<file path="src/rtl/toggle_rx_pkg.sv">
// Shared constants, derived-state enum and full-count helper for the
// toggle-signalling receiver.
package toggle_rx_pkg;

  localparam int DEF_SYNC_STAGES = 2;
  localparam int DEF_CNT_WIDTH   = 4;
  localparam int DEF_TOTAL_WIDTH = 8;

  typedef enum logic [1:0] {
    IDLE    = 2'd0,
    PENDING = 2'd1,
    FULL    = 2'd2
  } rx_state_e;

  function automatic int unsigned full_count(input int unsigned w);
    return (32'd1 << w) - 32'd1;
  endfunction

  localparam int unsigned DEF_FULL_CNT = full_count(DEF_CNT_WIDTH);

endpackage

</file>
<file path="src/rtl/toggle_sync.sv">
// Multi-flop synchroniser for a single asynchronous level.
// Clears to 0 asynchronously.
module toggle_sync #(
  parameter int STAGES = 2
) (
  input  logic clock,
  input  logic clear,
  input  logic d,
  output logic q
);

  logic [STAGES-1:0] chain;

  always_ff @(posedge clock or posedge clear) begin
    if (clear) chain <= '0;
    else       chain <= {chain[STAGES-2:0], d};
  end

  assign q = chain[STAGES-1];

endmodule

</file>
<file path="src/rtl/toggle_event_receiver.sv">
// Toggle-link receive end: sync, edge detect, pending queue, status.
// Define TOGGLE_RX_ACK_EN to build the ack_toggle return register.
module toggle_event_receiver
  import toggle_rx_pkg::*;
#(
  parameter int SYNC_STAGES = DEF_SYNC_STAGES,
  parameter int CNT_WIDTH   = DEF_CNT_WIDTH,
  parameter int TOTAL_WIDTH = DEF_TOTAL_WIDTH
) (
  input  logic                   clock,
  input  logic                   clear,
  input  logic                   toggle_in,
  output logic                   event_valid,
  input  logic                   event_ready,
  output logic [CNT_WIDTH-1:0]   pending,
  output logic [TOTAL_WIDTH-1:0] total,
  output logic                   overflow,
  output logic                   ack_toggle
);

  localparam logic [CNT_WIDTH-1:0] FULL_CNT =
    CNT_WIDTH'(full_count(CNT_WIDTH));

  logic      sync_last;
  logic      prev;
  logic      edge_det;
  logic      accept;
  logic      inc;
  logic      dec;
  rx_state_e state;

  toggle_sync #(
    .STAGES(SYNC_STAGES)
  ) u_sync (
    .clock(clock),
    .clear(clear),
    .d    (toggle_in),
    .q    (sync_last)
  );

  always_comb begin
    state = IDLE;
    if (pending == FULL_CNT) state = FULL;
    else if (pending != '0)  state = PENDING;
  end

  assign event_valid = (state != IDLE);
  assign edge_det    = sync_last ^ prev;
  assign accept      = event_valid & event_ready;
  assign inc         = edge_det & ~accept;
  assign dec         = accept & ~edge_det;

  always_ff @(posedge clock or posedge clear) begin
    if (clear) begin
      prev     <= 1'b0;
      pending  <= '0;
      total    <= '0;
      overflow <= 1'b0;
    end else begin
      prev <= sync_last;
      unique case (1'b1)
        inc: begin
          // a full queue drops the event but remembers it happened
          if (state == FULL) overflow <= 1'b1;
          else pending <= pending + CNT_WIDTH'(1);
        end
        dec:     pending <= pending - CNT_WIDTH'(1);
        default: ;
      endcase
      if (accept) total <= total + TOTAL_WIDTH'(1);
    end
  end

`ifdef TOGGLE_RX_ACK_EN
  always_ff @(posedge clock or posedge clear) begin
    if (clear)         ack_toggle <= 1'b0;
    else if (edge_det) ack_toggle <= ~ack_toggle;
  end
`else
  assign ack_toggle = 1'b0;
`endif

endmodule

</file>
<file path="config.mk">
export PLATFORM = ihp-sg13g2
export DESIGN_NAME = toggle_event_receiver
export DESIGN_NICKNAME = d
export VERILOG_FILES = /design/src/rtl/toggle_rx_pkg.sv /design/src/rtl/toggle_sync.sv /design/src/rtl/toggle_event_receiver.sv
export SDC_FILE = /design/constraint.sdc
export NUM_CORES = 1
export LEC_CHECK = 0
export BUFFER_PORTS_ARGS = -buffer_cell sg13g2_buf_2
export CORE_AREA = 20 20 83 86
export DETAILED_ROUTE_END_ITERATION = 16
export DIE_AREA = 0 0 103 106
export GPL_ROUTABILITY_DRIVEN = 1
export PLACE_DENSITY = 0.63
export REMOVE_ABC_BUFFERS = 1
export SYNTH_ARGS = -nofsm -noshare
export SYNTH_HDL_FRONTEND = slang
export SYNTH_HIERARCHICAL = 1
export SYNTH_SLANG_ARGS = --single-unit
</file>
<file path="constraint.sdc">
create_clock -name clock -period 1.2 [get_ports clock]
set_input_delay 0.18 -clock clock [delete_from_list [all_inputs] [get_ports clock]]
set_output_delay 0.18 -clock clock [all_outputs]
set_load 0.01 [all_outputs]
</file>
<file path="ihp-sg13g2_excerpts/config.mk">
# Some lines of ihp-sg13g2/config.mk
# The design's config.mk overrides what is set with ?=.
export DONT_USE_CELLS += \
sg13g2_lgcp_1 \
sg13g2_sighold \
sg13g2_slgcp_1 \
sg13g2_dfrbp_2
export CORE_MARGIN ?= 17.5
export PLACE_DENSITY ?= 0.65
export MIN_ROUTING_LAYER    ?= Metal2
export MAX_ROUTING_LAYER    ?= Metal5
</file>
<file path="ihp-sg13g2_excerpts/tech.lef">
# Some lines of ihp-sg13g2/lef/sg13g2_tech.lef
LAYER Metal2
  TYPE ROUTING ;
  DIRECTION VERTICAL ;
  PITCH 0.48 ;
  WIDTH 0.20 ;
END Metal2
LAYER Metal3
  TYPE ROUTING ;
  DIRECTION HORIZONTAL ;
  PITCH 0.42 ;
  WIDTH 0.20 ;
END Metal3
LAYER Metal4
  TYPE ROUTING ;
  DIRECTION VERTICAL ;
  PITCH 0.48 ;
  WIDTH 0.20 ;
END Metal4
LAYER Metal5
  TYPE ROUTING ;
  DIRECTION HORIZONTAL ;
  PITCH 0.42 ;
  WIDTH 0.20 ;
END Metal5
# Some lines of ihp-sg13g2/lef/sg13g2_stdcell.lef
SITE CoreSite
  CLASS CORE ;
  SIZE 0.48 BY 3.78 ;
END CoreSite
</file>
<file path="ihp-sg13g2_excerpts/setRC.tcl">
# Some lines of ihp-sg13g2/setRC.tcl
# kohm/um and pF/um, for estimates until the routed wires are extracted.
set_layer_rc -layer Metal2 -resistance 2.53519E-03 -capacitance 1.69121E-04
set_layer_rc -layer Metal3 -resistance 1.54329E-03 -capacitance 1.82832E-04
set_layer_rc -layer Metal4 -resistance 6.31424E-04 -capacitance 1.66454E-04
set_layer_rc -layer Metal5 -resistance 6.84051E-04 -capacitance 8.57431E-05
set_wire_rc -signal -resistance 2.07259E-03 -capacitance 1.73072E-04
set_wire_rc -clock -resistance 2.48603E-03 -capacitance 1.44812E-04
</file>
<file path="ihp-sg13g2_excerpts/cells.lib">
/* Parts of the Liberty data used for synthesis and timing (excerpt, values as in the source).
   Cells: for some kinds of gate, the type with the most instances after synthesis (run 1). Some
   cells of the worst setup path after layout (run 1) are included. Some of that path's arcs have
   their delay table, in full. Further tables are examples, with their first few index points only.
   Other cells, attributes and tables are omitted. */
/* ihp-sg13g2/lib/sg13g2_stdcell_typ_1p20V_25C.lib */
library (sg13g2_stdcell_typ_1p20V_25C) {
  delay_model : table_lookup;
  capacitive_load_unit (1,pf);
  leakage_power_unit : "1pW";
  time_unit : "1ns";
  voltage_unit : "1V";
  nom_temperature : 25;
  nom_voltage : 1.2;
  operating_conditions (sg13g2_stdcell_typ_1p20V_25C) {
    process : 1;
    temperature : 25;
    voltage : 1.2;
  }
  lu_table_template (TIMING_DELAY_7x7ds1) {
    variable_1 : input_net_transition;
    variable_2 : total_output_net_capacitance;
  }
  power_lut_template (passive_POWER_7x1ds1) {
    variable_1 : input_transition_time;
  }
  cell (sg13g2_a21oi_1) {
    area : 9.072;
    cell_leakage_power : 114.477;
    pin (Y) {
      direction : "output";
      function : "!((A1*A2)+B1)";
      max_capacitance : 0.3;
    }
    pin (A1) {
      direction : "input";
      capacitance : 0.00301392;
      rise_capacitance : 0.00298592;
      fall_capacitance : 0.00304192;
    }
    pin (A2) {
      direction : "input";
      capacitance : 0.00304949;
      rise_capacitance : 0.00309582;
      fall_capacitance : 0.00300316;
    }
    pin (B1) {
      direction : "input";
      capacitance : 0.00287829;
      rise_capacitance : 0.0029488;
      fall_capacitance : 0.00280779;
    }
  }
  cell (sg13g2_and2_1) {
    area : 9.072;
    cell_leakage_power : 137.61;
    pin (X) {
      direction : "output";
      function : "(A*B)";
      max_capacitance : 0.3;
    }
    pin (A) {
      direction : "input";
      capacitance : 0.00254256;
      rise_capacitance : 0.00254437;
      fall_capacitance : 0.00254074;
    }
    pin (B) {
      direction : "input";
      capacitance : 0.00253612;
      rise_capacitance : 0.0025895;
      fall_capacitance : 0.00248274;
    }
  }
  cell (sg13g2_dfrbpq_1) {
    area : 48.9888;
    cell_leakage_power : 510.516;
    pin (Q) {
      direction : "output";
      function : "IQ";
      max_capacitance : 0.3;
      timing () {
        related_pin : "CLK";
        timing_sense : non_unate;
        timing_type : rising_edge;
        cell_fall (TIMING_DELAY_7x7ds1) {
          index_1 ("0.0186, 0.0966, 0.174, 0.3294, 0.6408, 1.263, 2.5074");
          index_2 ("0.001, 0.0234, 0.039, 0.0648, 0.108, 0.18, 0.3");
          values ( \
            "0.154285, 0.209118, 0.243731, 0.300859, 0.396453, 0.555453, 0.820278", \
            "0.191894, 0.246853, 0.281603, 0.338701, 0.434144, 0.593605, 0.857955", \
            "0.217177, 0.272107, 0.306819, 0.363899, 0.459339, 0.618299, 0.883161", \
            "0.253708, 0.308658, 0.343414, 0.400468, 0.495945, 0.654813, 0.919667", \
            "0.304544, 0.359502, 0.394272, 0.451322, 0.546755, 0.705678, 0.97054", \
            "0.373717, 0.428682, 0.463415, 0.520528, 0.615938, 0.774976, 1.03977", \
            "0.460282, 0.51517, 0.549932, 0.607023, 0.702482, 0.861511, 1.12629" \
          );
        }
      }
    }
    pin (CLK) {
      direction : "input";
      capacitance : 0.00276968;
      rise_capacitance : 0.00296935;
      fall_capacitance : 0.00253673;
      internal_power () {
        rise_power (passive_POWER_7x1ds1) {
          index_1 ("0.0186, 0.0966");
          values ( \
            "0.0110468, 0.0106605" \
          );
        }
      }
    }
    pin (D) {
      direction : "input";
      capacitance : 0.00141962;
      rise_capacitance : 0.00140953;
      fall_capacitance : 0.00142972;
    }
    pin (RESET_B) {
      direction : "input";
      capacitance : 0.00508666;
      rise_capacitance : 0.00509659;
      fall_capacitance : 0.00507838;
    }
    ff (IQ,IQN) {
      clear : "RESET_B'";
      clocked_on : "CLK";
      next_state : "D";
    }
  }
  cell (sg13g2_nand3_1) {
    area : 9.072;
    cell_leakage_power : 87.1848;
    pin (Y) {
      direction : "output";
      function : "!(A*B*C)";
      max_capacitance : 0.3;
    }
    pin (A) {
      direction : "input";
      capacitance : 0.00287977;
      rise_capacitance : 0.00291574;
      fall_capacitance : 0.0028438;
    }
    pin (B) {
      direction : "input";
      capacitance : 0.00300949;
      rise_capacitance : 0.00311491;
      fall_capacitance : 0.00290407;
    }
    pin (C) {
      direction : "input";
      capacitance : 0.00297917;
      rise_capacitance : 0.00310025;
      fall_capacitance : 0.00285809;
    }
  }
  cell (sg13g2_nor4_2) {
    area : 21.7728;
    pin (Y) {
      direction : "output";
      function : "!(A+B+C+D)";
      max_capacitance : 0.6;
      timing () {
        related_pin : "A";
        timing_sense : negative_unate;
        timing_type : combinational;
        cell_rise (TIMING_DELAY_7x7ds1) {
          index_1 ("0.0186, 0.0966, 0.174, 0.3294, 0.6408, 1.263, 2.5074");
          index_2 ("0.001, 0.0468, 0.078, 0.1296, 0.216, 0.36, 0.6");
          values ( \
            "0.111204, 0.386114, 0.570494, 0.875226, 1.38517, 2.23498, 3.65122", \
            "0.13666, 0.41212, 0.597162, 0.9026, 1.41326, 2.26325, 3.67965", \
            "0.153314, 0.431654, 0.616906, 0.92241, 1.43355, 2.28362, 3.69974", \
            "0.175937, 0.465974, 0.651832, 0.95763, 1.47227, 2.31937, 3.73643", \
            "0.202236, 0.523651, 0.715443, 1.02435, 1.53574, 2.3867, 3.80406", \
            "0.226634, 0.61119, 0.819002, 1.14323, 1.66535, 2.51877, 3.93516", \
            "0.251214, 0.738489, 0.981652, 1.3404, 1.89618, 2.77534, 4.20275" \
          );
        }
      }
    }
    pin (A) {
      direction : "input";
      capacitance : 0.00575888;
      rise_capacitance : 0.00569235;
      fall_capacitance : 0.0058254;
    }
    pin (B) {
      direction : "input";
      capacitance : 0.00571716;
      rise_capacitance : 0.00569981;
      fall_capacitance : 0.0057345;
    }
    pin (C) {
      direction : "input";
      capacitance : 0.00567206;
      rise_capacitance : 0.00570015;
      fall_capacitance : 0.00564397;
    }
    pin (D) {
      direction : "input";
      capacitance : 0.00553397;
      rise_capacitance : 0.00571868;
      fall_capacitance : 0.00534926;
    }
  }
  cell (sg13g2_xnor2_1) {
    area : 14.5152;
    cell_leakage_power : 194.767;
    pin (Y) {
      direction : "output";
      function : "!(A^B)";
      max_capacitance : 0.3;
    }
    pin (A) {
      direction : "input";
      capacitance : 0.00562179;
      rise_capacitance : 0.00565498;
      fall_capacitance : 0.0055886;
    }
    pin (B) {
      direction : "input";
      capacitance : 0.00508831;
      rise_capacitance : 0.00510961;
      fall_capacitance : 0.00506701;
    }
  }
}
</file>
Use of the excerpt's cells after synthesis (run 1)
Cells by type
  dfrbpq_1: count 16, total area 783.8 sq um
  xnor2_1: count 7, total area 101.6 sq um
  nand3_1: count 5, total area 45.4 sq um
  and2_1: count 4, total area 36.3 sq um
  a21oi_1: count 3, total area 27.2 sq um
  nor4_2: count 1, total area 21.8 sq um
  types not in the excerpt (20): count 38, total area 388.2 sq um
  total: count 74, total area 1404.3 sq um

Slew, load and delay along the final worst setup path (run 1)
With extracted wires. A load is pins plus wire; the timer also models wire resistance, so a delay can differ from the table's value at that load.
Launch
  path kind: register to output
  clock arrival at the launching flip-flop: 0.1791 ns
Arcs
  dfrbpq_1: pins CLK->Q, transitions rise->fall, input wire delay 0.0000 ns, input transition 0.0443 ns, load capacitance 0.0309 pF, cell delay 0.2380 ns
  nor4_2: pins A->Y, transitions fall->rise, input wire delay 0.0004 ns, input transition 0.1003 ns, load capacitance 0.0190 pF, cell delay 0.2455 ns
  inv_1: pins A->Y, transitions rise->fall, input wire delay 0.0002 ns, input transition 0.2178 ns, load capacitance 0.0038 pF, cell delay 0.0683 ns
  buf_2: pins A->X, transitions fall->fall, input wire delay 0.0000 ns, input transition 0.0494 ns, load capacitance 0.0121 pF, cell delay 0.0904 ns
At the end point
  arrival: 0.8221 ns
  data required time: 1.0200 ns
  path slack: 0.1979 ns

==> impl_results.md, run 1 <==
- Status: finished, final reports clean
- VDD IR-drop max: approximately 0.0069 V
- Worst setup EP type: output port
- Starting DRT DRC Count: 27
- Synth cell types: 26
- N_taps: 0
- Cts bufs inserted: 5
- PwrDens: about 1100 nW/um^2
- Setup Slack @ Placement: roughly 0.19 ns
- Rel. slew slack: ~90%
- Pins Over Slew Limit: 0
- Total grt overflow: 0
- Least-Margin Pin Slew: roughly 0.27 ns
- Min-Delay Startpoint: toggle_in
- Fin nets: between 100 and 150
- Setup TNS: 0 ns
- Total track usage: between 3 and 4%
- Postcts setup bufs: 0
- Synth Register Bits: 16
- Max frequency: 998 MHz
- Ratio of cells with drive above 1 in the final layout: ~29%
- Ports: 19
- Htree depth: 2
- CP required: about 1.0 ns
- Worst reg2reg path depth: 4
- HPWL after DPL: between 1.5 and 2 mm
- Setup Skew: about 0.0054 ns
- Top_reg_cell synth: dfrbpq_1
- Worst hold path type: in2reg
- Final hold slack: 0.0761 ns
- Tcrit/Tclk final: a little over four fifths
- WP data arrival: roughly 0.82 ns
- CTS tree: built
- Startpoint class of the critical path: flop
- RR Endpoint: pending[1]$_DFFE_PP0P_
- Fin area: 1600 sq um
- Setup WS post-layout: slightly below 0.2 ns
- Die ar.: 10900 sq um
- Worst-Skew Late Latency: ~0.18 ns
- # diodes: 0
- Syn-to-layout area delta: 13.7%
- Hold_buf cts: 0
- RSZ-0062 raised after global routing: no
- Non-Filler Instances: 97
- CORE AREA: 3770 sq um
- Final Hold Viols: 0
- First-pass DRT Iterations: 4
- Clock-pin slew on the worst setup and hold paths: roughly 0.050 ns
- Class of the most critical setup path: reg2out
- Max_cap viols: 0
- Register area share after synthesis: between 50% and 60%
- Dpl cell area: 1550 sq um
- CTS Sinks: 16
- Gpl congestion: about 0.5
- Critical Path Fanout Max: 7
- Post-route DRC: 0
- Leak: approximately 140 nW
- Power after layout: 1.75 mW
- Fillers: between 200 and 250
- Post-route ant nets: 0
- CTS Root Cell: buf_2
- Syn avg cell area: between 15 and 20 sq um
- Global-route wire length before repair: about 4.0 mm
- Initial core utilization: between 30% and 40%
- Minimum clock period: around 1.0 ns
- Die Wd: roughly 100 um
- CP Launch Point: pending[1]$_DFFE_PP0P_
- Post-CTS sizing: 0
- Vias in the first global route: ~620
- Final WL: 2.36 mm
- Vias per std cell: between 5 and 6
- Largest net degree at the start of global routing: 9
- Cell row count: 16
- Mapped cell area: around 1400 sq um
- PortBufs: 17
- Reg2Reg Launch Point: u_sync/chain[1]$_DFF_PP0_
- Max-fanout violation count: 0
- CP Capture Point: event_valid
- DR vias: roughly 550
- Die Ht: between 100 and 150 um
- Synthesis Warnings: 4
- Initial antenna violation count: 0
- Drt wl/cell: about 24 um
- Most frequent cells in the layout: buf_2, dfrbpq_1, xnor2_1
- Dpl cells: 92
- Register-to-Register Setup Slack: ~0.23 ns
- Post-synthesis cell count: 74
- Most common cell after layout, fill and taps aside: buf_2
- Finish-stage setup viols: 0
- Fin util: 42.3%
- Clk buf depth: 2
## per-layer routing
layer | wire length (um) | track usage (%) | vias up
Metal1 | - | - | 308
Metal2 | 1300 | 9.38 | 241
Metal3 | 1050 | 5.27 | 2
Metal4 | 2 | 0 | 0
Metal5 | 0 | 0 | -
## report_power, final
group	total, mW	internal, mW	switching [mW]
logic	0.487	0.254	0.233
clock network	0.195	0.0822	0.112
registers	1.07	0.947	0.126
total	1.75	1.28	0.471
## state kept, by name (all words and copies together) (netlist names)
| signal | count |
|---|---|
| total | 8 |
| pending | 4 |
| u_sync/chain | 2 |
| overflow | 1 |
| prev | 1 |
## cells by family (layout without fill, tap and decap cells)
logic type	after synthesis	in the layout	share of synthesized area [%]
simple gates	34	34	23.6
flops	16	16	55.8
xor+xnor	11	11	11.4
buf+inv	6	29	4.01
compound gates	5	5	3.36
other cells	1	1	0.517
mux	1	1	1.29
## cells in the mapped netlist, types with 2 or more instances
master	count	area [sq um]
or3_2	2	29.0
nand4_1	2	21.8
inv_1	2	10.9
a21oi_1	3	27.2
nor2_1	3	21.8
nor2b_1	3	27.2
nand3_1	5	45.4
buf_1	2	14.5
dfrbpq_1	16	784
nor4_1	2	21.8
and2_1	4	36.3
nor3_1	3	27.2
xnor2_1	7	102
xor2_1	4	58.1
nand2_1	5	36.3
## worst min-delay path by stage
stage	endpoint	slack, ns	cells after the start
2_1_floorplan	u_sync/chain[1]$_DFF_PP0_	0.18	0
3_3_place_gp	u_sync/chain[1]$_DFF_PP0_	0.19	0
3_5_place_dp	u_sync/chain[1]$_DFF_PP0_	0.19	0
4_1_cts	u_sync/chain[0]$_DFF_PP0_	0.07	1
5_1_grt	u_sync/chain[0]$_DFF_PP0_	0.05	1
6_report	u_sync/chain[0]$_DFF_PP0_	0.08	1
## final cells by class
class                           count  area (sq um)  area share (%)
Multi-Input combinational cell     51           557            34.9
Clock buffer                        5          45.4            2.84
Sequential cell                    16           784            49.1
Inverter                            3          18.1            1.14
Tie cell                            1          7.26           0.455
Timing Repair Buffer               21           185            11.6
## worst max-delay path, stage by stage (launching register included)
cell and delay (ns):
dfrbpq_1 0.24, nor4_2 0.25, inv_1 0.07, buf_2 0.09
No activity file was read; power rests on OpenSTA's default activity.
==> run 2: changes to the inputs <==
--- a/config.mk
+++ b/config.mk
@@ -5,12 +5,13 @@
 export SDC_FILE = /design/constraint.sdc
 export NUM_CORES = 1
 export LEC_CHECK = 0
+export ABC_AREA = 1
 export BUFFER_PORTS_ARGS = -buffer_cell sg13g2_buf_2
 export CORE_AREA = 20 20 83 86
 export DETAILED_ROUTE_END_ITERATION = 16
 export DIE_AREA = 0 0 103 106
 export GPL_ROUTABILITY_DRIVEN = 1
-export PLACE_DENSITY = 0.63
+export PLACE_DENSITY = 0.64
 export REMOVE_ABC_BUFFERS = 1
 export SYNTH_ARGS = -nofsm -noshare
 export SYNTH_HDL_FRONTEND = slang
==> constraint.sdc (replaced) <==
create_clock -name clock -period 0.91 [get_ports clock]
set_input_delay 0.1365 -clock clock [delete_from_list [all_inputs] [get_ports clock]]
set_output_delay 0.1365 -clock clock [all_outputs]
set_load 0.01 [all_outputs]
==> impl_results.md, run 2 <==
- Fillers: between 200 and 250
- Worst-Skew Late Latency: 0.17 ns
- Startpoint class of the critical path: flop
- Metal3 wire len: 1.10 mm
- Most common cell after layout, fill and taps aside: buf_2
- PwrDens: approximately 1500 nW/um^2
- Drt wl/cell: 18.4 um
- VDD IR-drop max: 0.0194 V
- N_taps: 0
- Syn avg cell area: approximately 17 sq um
- End of the worst hold path: u_sync/chain[0]$_DFF_PP0_
- Largest Register: total
- Fin nets: about 120
- Synthesis Warnings: 4
- Tcrit/Tclk final: 102%
- Die Ht: 106 um
- Synth Register Bits: 16
- PortBufs: 17
- Setup Skew: approximately 0.0047 ns
- Slowest library cell on the worst path: dfrbpq_1
- Cell row count: 16
- Pins Over Slew Limit: 0
- CP top delay family: simple AND/OR/NAND/NOR gates
- Clock-pin slew on the worst setup and hold paths: 0.05 ns
- Register area share after synthesis: roughly three fifths
- Max-fanout violation count: 0
- Global-route wire length before repair: roughly 3.4 mm
- Reg2Reg Launch Point: prev$_DFF_PP0_
- Total grt overflow: 0
- Critical Path, Cell by Cell: xnor2_1, nand3_1, buf_2, nand2_2, nand3_1, xnor2_1
- Cts bufs inserted: 5
- Post-route ant nets: 0
- Leak: around 140 nW
- Fin area: between 1500 and 2000 sq um
- Top_reg_cell synth: dfrbpq_1
- Wl on Metal2: 1.03 mm
- Hold depth: 1
- Critical Path Fanout Max: 3
- Dpl cell area: about 1600 sq um
- Largest net degree at the start of global routing: 9
- Sw Share: a little over a quarter
- Max reg flops: 8
- Hold_buf cts: 0
- First-pass DRT Iterations: 4
- Final WL: 2.14 mm
- Int Power: around 1.8 mW
- Vias in the first global route: roughly 610
- Worst reg2reg path depth: 6
- Syn-to-layout area delta: 27.4%
- Most frequent cell after synthesis: dfrbpq_1
- Power after layout: about 2.5 mW
- Worst hold path type: in2reg
- Synth cell types: 19
- Mapped cell area: 1340 sq um
- Total track usage: roughly 2.9%
- Slowest stage delay, CP: between 0.15 and 0.2 ns
- Least-Margin Pin Slew: 0.145 ns
- Die Wd: slightly above 100 um
- Top-area cell type share of the netlist area: between 50% and 60%
- Ratio of cells with drive above 1 in the final layout: between 40% and 50%
- Reg power frac: 56.2%
- Starting DRT DRC Count: 14
- Finish-stage setup viols: 2
- Most frequent cells in the layout: buf_2, buf_1, dfrbpq_1
- RSZ-0062 raised after global routing: yes
- Post-route DRC: 0
- Buf/Inv on CP: 1
- Initial antenna violation count: 0
- Gate power share: between 30% and 40%
- Yosys top cell by area: dfrbpq_1
- Top area cells in the synthesized netlist: dfrbpq_1, xnor2_1, nand2_1, inv_1, xor2_1
- Worst setup EP type: flop
- Class of the most critical setup path: reg2reg
- Min-Delay Startpoint: toggle_in
- Ports: 19
- HPWL after DPL: ~1.7 mm
- Failing checks: setup timing
- CTS tree: built
- DR vias: about 560
- Final Hold Viols: 0
- CP Depth: 6
- Sw power: ~0.66 mW
- Die ar.: about 11000 sq um
- RR Endpoint: pending[2]$_DFFE_PP0P_
- Clock Power Share: just under 10%
- Setup WS post-layout: -0.0164 ns
- Post-synthesis cell count: just under 80
- Gpl congestion: 0.493
- CTS Sinks: 16
- Initial core utilization: around 36%
- Minimum clock period: between 0.9 and 1 ns
- Max frequency: 1080 MHz
- Setup Slack @ Placement: -0.0232 ns
- CP required: between 0.9 and 1 ns
- Rel. slew slack: approximately 94%
- Clk buf depth: 2
- Largest regs: total: 8 flops, pending: 4 flops, u_sync/chain: 2 flops
- Metal4 routed WL: about 5 um
- Synth cell count leaders: dfrbpq_1, inv_1, nand2_1
- Vias per std cell: 4.86
- Top sig layer: Metal4
- Htree depth: 2
- CORE AREA: around 3800 sq um
- WP data arrival: between 0.9 and 1 ns
- Register-to-Register Setup Slack: -0.02 ns
- Max_cap viols: 0
- Status: finished with violations
- # diodes: 0
- CTS Root Cell: buf_2
==> run 2: cell types whose count changed in the layout (fill, tap and decap cells not counted), sizes merged, moves of 2 or more <==
cell / before / now
nor4: 3 / 0
nor3: 3 / 1
o21ai: 1 / 3
nand4: 2 / 0
nand2: 5 / 16
and2: 4 / 0
nor2: 3 / 7
inv: 3 / 12
buf: 26 / 40
or3: 2 / 0
nand3: 5 / 3
a21oi: 3 / 1
==> run 2: cells by family after synthesis <==
kind of cell    after synthesis  synth area share (%)
simple gates                 33                  22.1
flops                        16                  58.3
other cells                   1                 0.540
xor+xnor                     10                  10.8
buf+inv                      13                  5.53
compound gates                4                  2.70
==> run 2: metrics by stage <==
| step | instances | hold WS (ns) | TNS, ns | util, % |
|---|---|---|---|---|
| 2_1_floorplan | 76 | 0.169 | -0.0222 | - |
| 3_3_place_gp | 105 | 0.186 | 0 | 41.9 |
| 3_5_place_dp | 105 | 0.189 | -0.0252 | 41.9 |
| 4_1_cts | 115 | 0.0437 | 0 | 44.4 |
| 5_1_grt | 116 | 0.0284 | -0.231 | 45.4 |
| 6_report | 116 | 0.0465 | -0.0233 | 45.4 |
==> run 2: how the worst max path moves through the flow <==
stage / start / endpoint / slack (ns)
after global placement: pending[0]$_DFFE_PP0P_ / pending[2]$_DFFE_PP0P_ / 0.008
after floorplan: pending[2]$_DFFE_PP0P_ / total[7]$_DFFE_PP0P_ / -0.02
final: prev$_DFF_PP0_ / pending[2]$_DFFE_PP0P_ / -0.02
after detailed placement: pending[0]$_DFFE_PP0P_ / pending[2]$_DFFE_PP0P_ / -0.02
after global routing: pending[1]$_DFFE_PP0P_ / pending[3]$_DFFE_PP0P_ / -0.08
after CTS: pending[0]$_DFFE_PP0P_ / pending[3]$_DFFE_PP0P_ / 0.003
==> run 2: per-layer routing <==
metal,up-vias,global-route usage (%)
Metal5,-,0
Metal4,0,0
Metal3,2,5.60
Metal2,241,6.07
Metal1,321,-
==> run 2: what timing repair did <==
action                     CTS  global route
resized for setup            4             8
gates cloned                 0             0
pin swaps                    4             8
setup buffers                6             2
setup endpoints to repair    2             6
==> run 2: final cells by class <==
cell class / instances / area [sq um] / area share, %
inverters: 12 / 68.9 / 4.03
repair buffers: 35 / 290 / 16.9
clock buffers: 5 / 45.4 / 2.65
flip-flops and latches: 16 / 789 / 46.1
multi-input cells: 47 / 512 / 29.9
tie cells: 1 / 7.26 / 0.424
==> run 2: power by group through the flow <==
| stage | combinational (mW) | clock (mW) | sequential (mW) |
|---|---|---|---|
| floorplan | 0.376 | 0 | 1.47 |
| global placement | 0.783 | 0 | 1.39 |
| detailed placement | 0.791 | 0 | 1.40 |
| CTS | 0.831 | 0.248 | 1.40 |
| global route | 0.952 | 0.274 | 1.42 |
| finish | 0.851 | 0.243 | 1.40 |
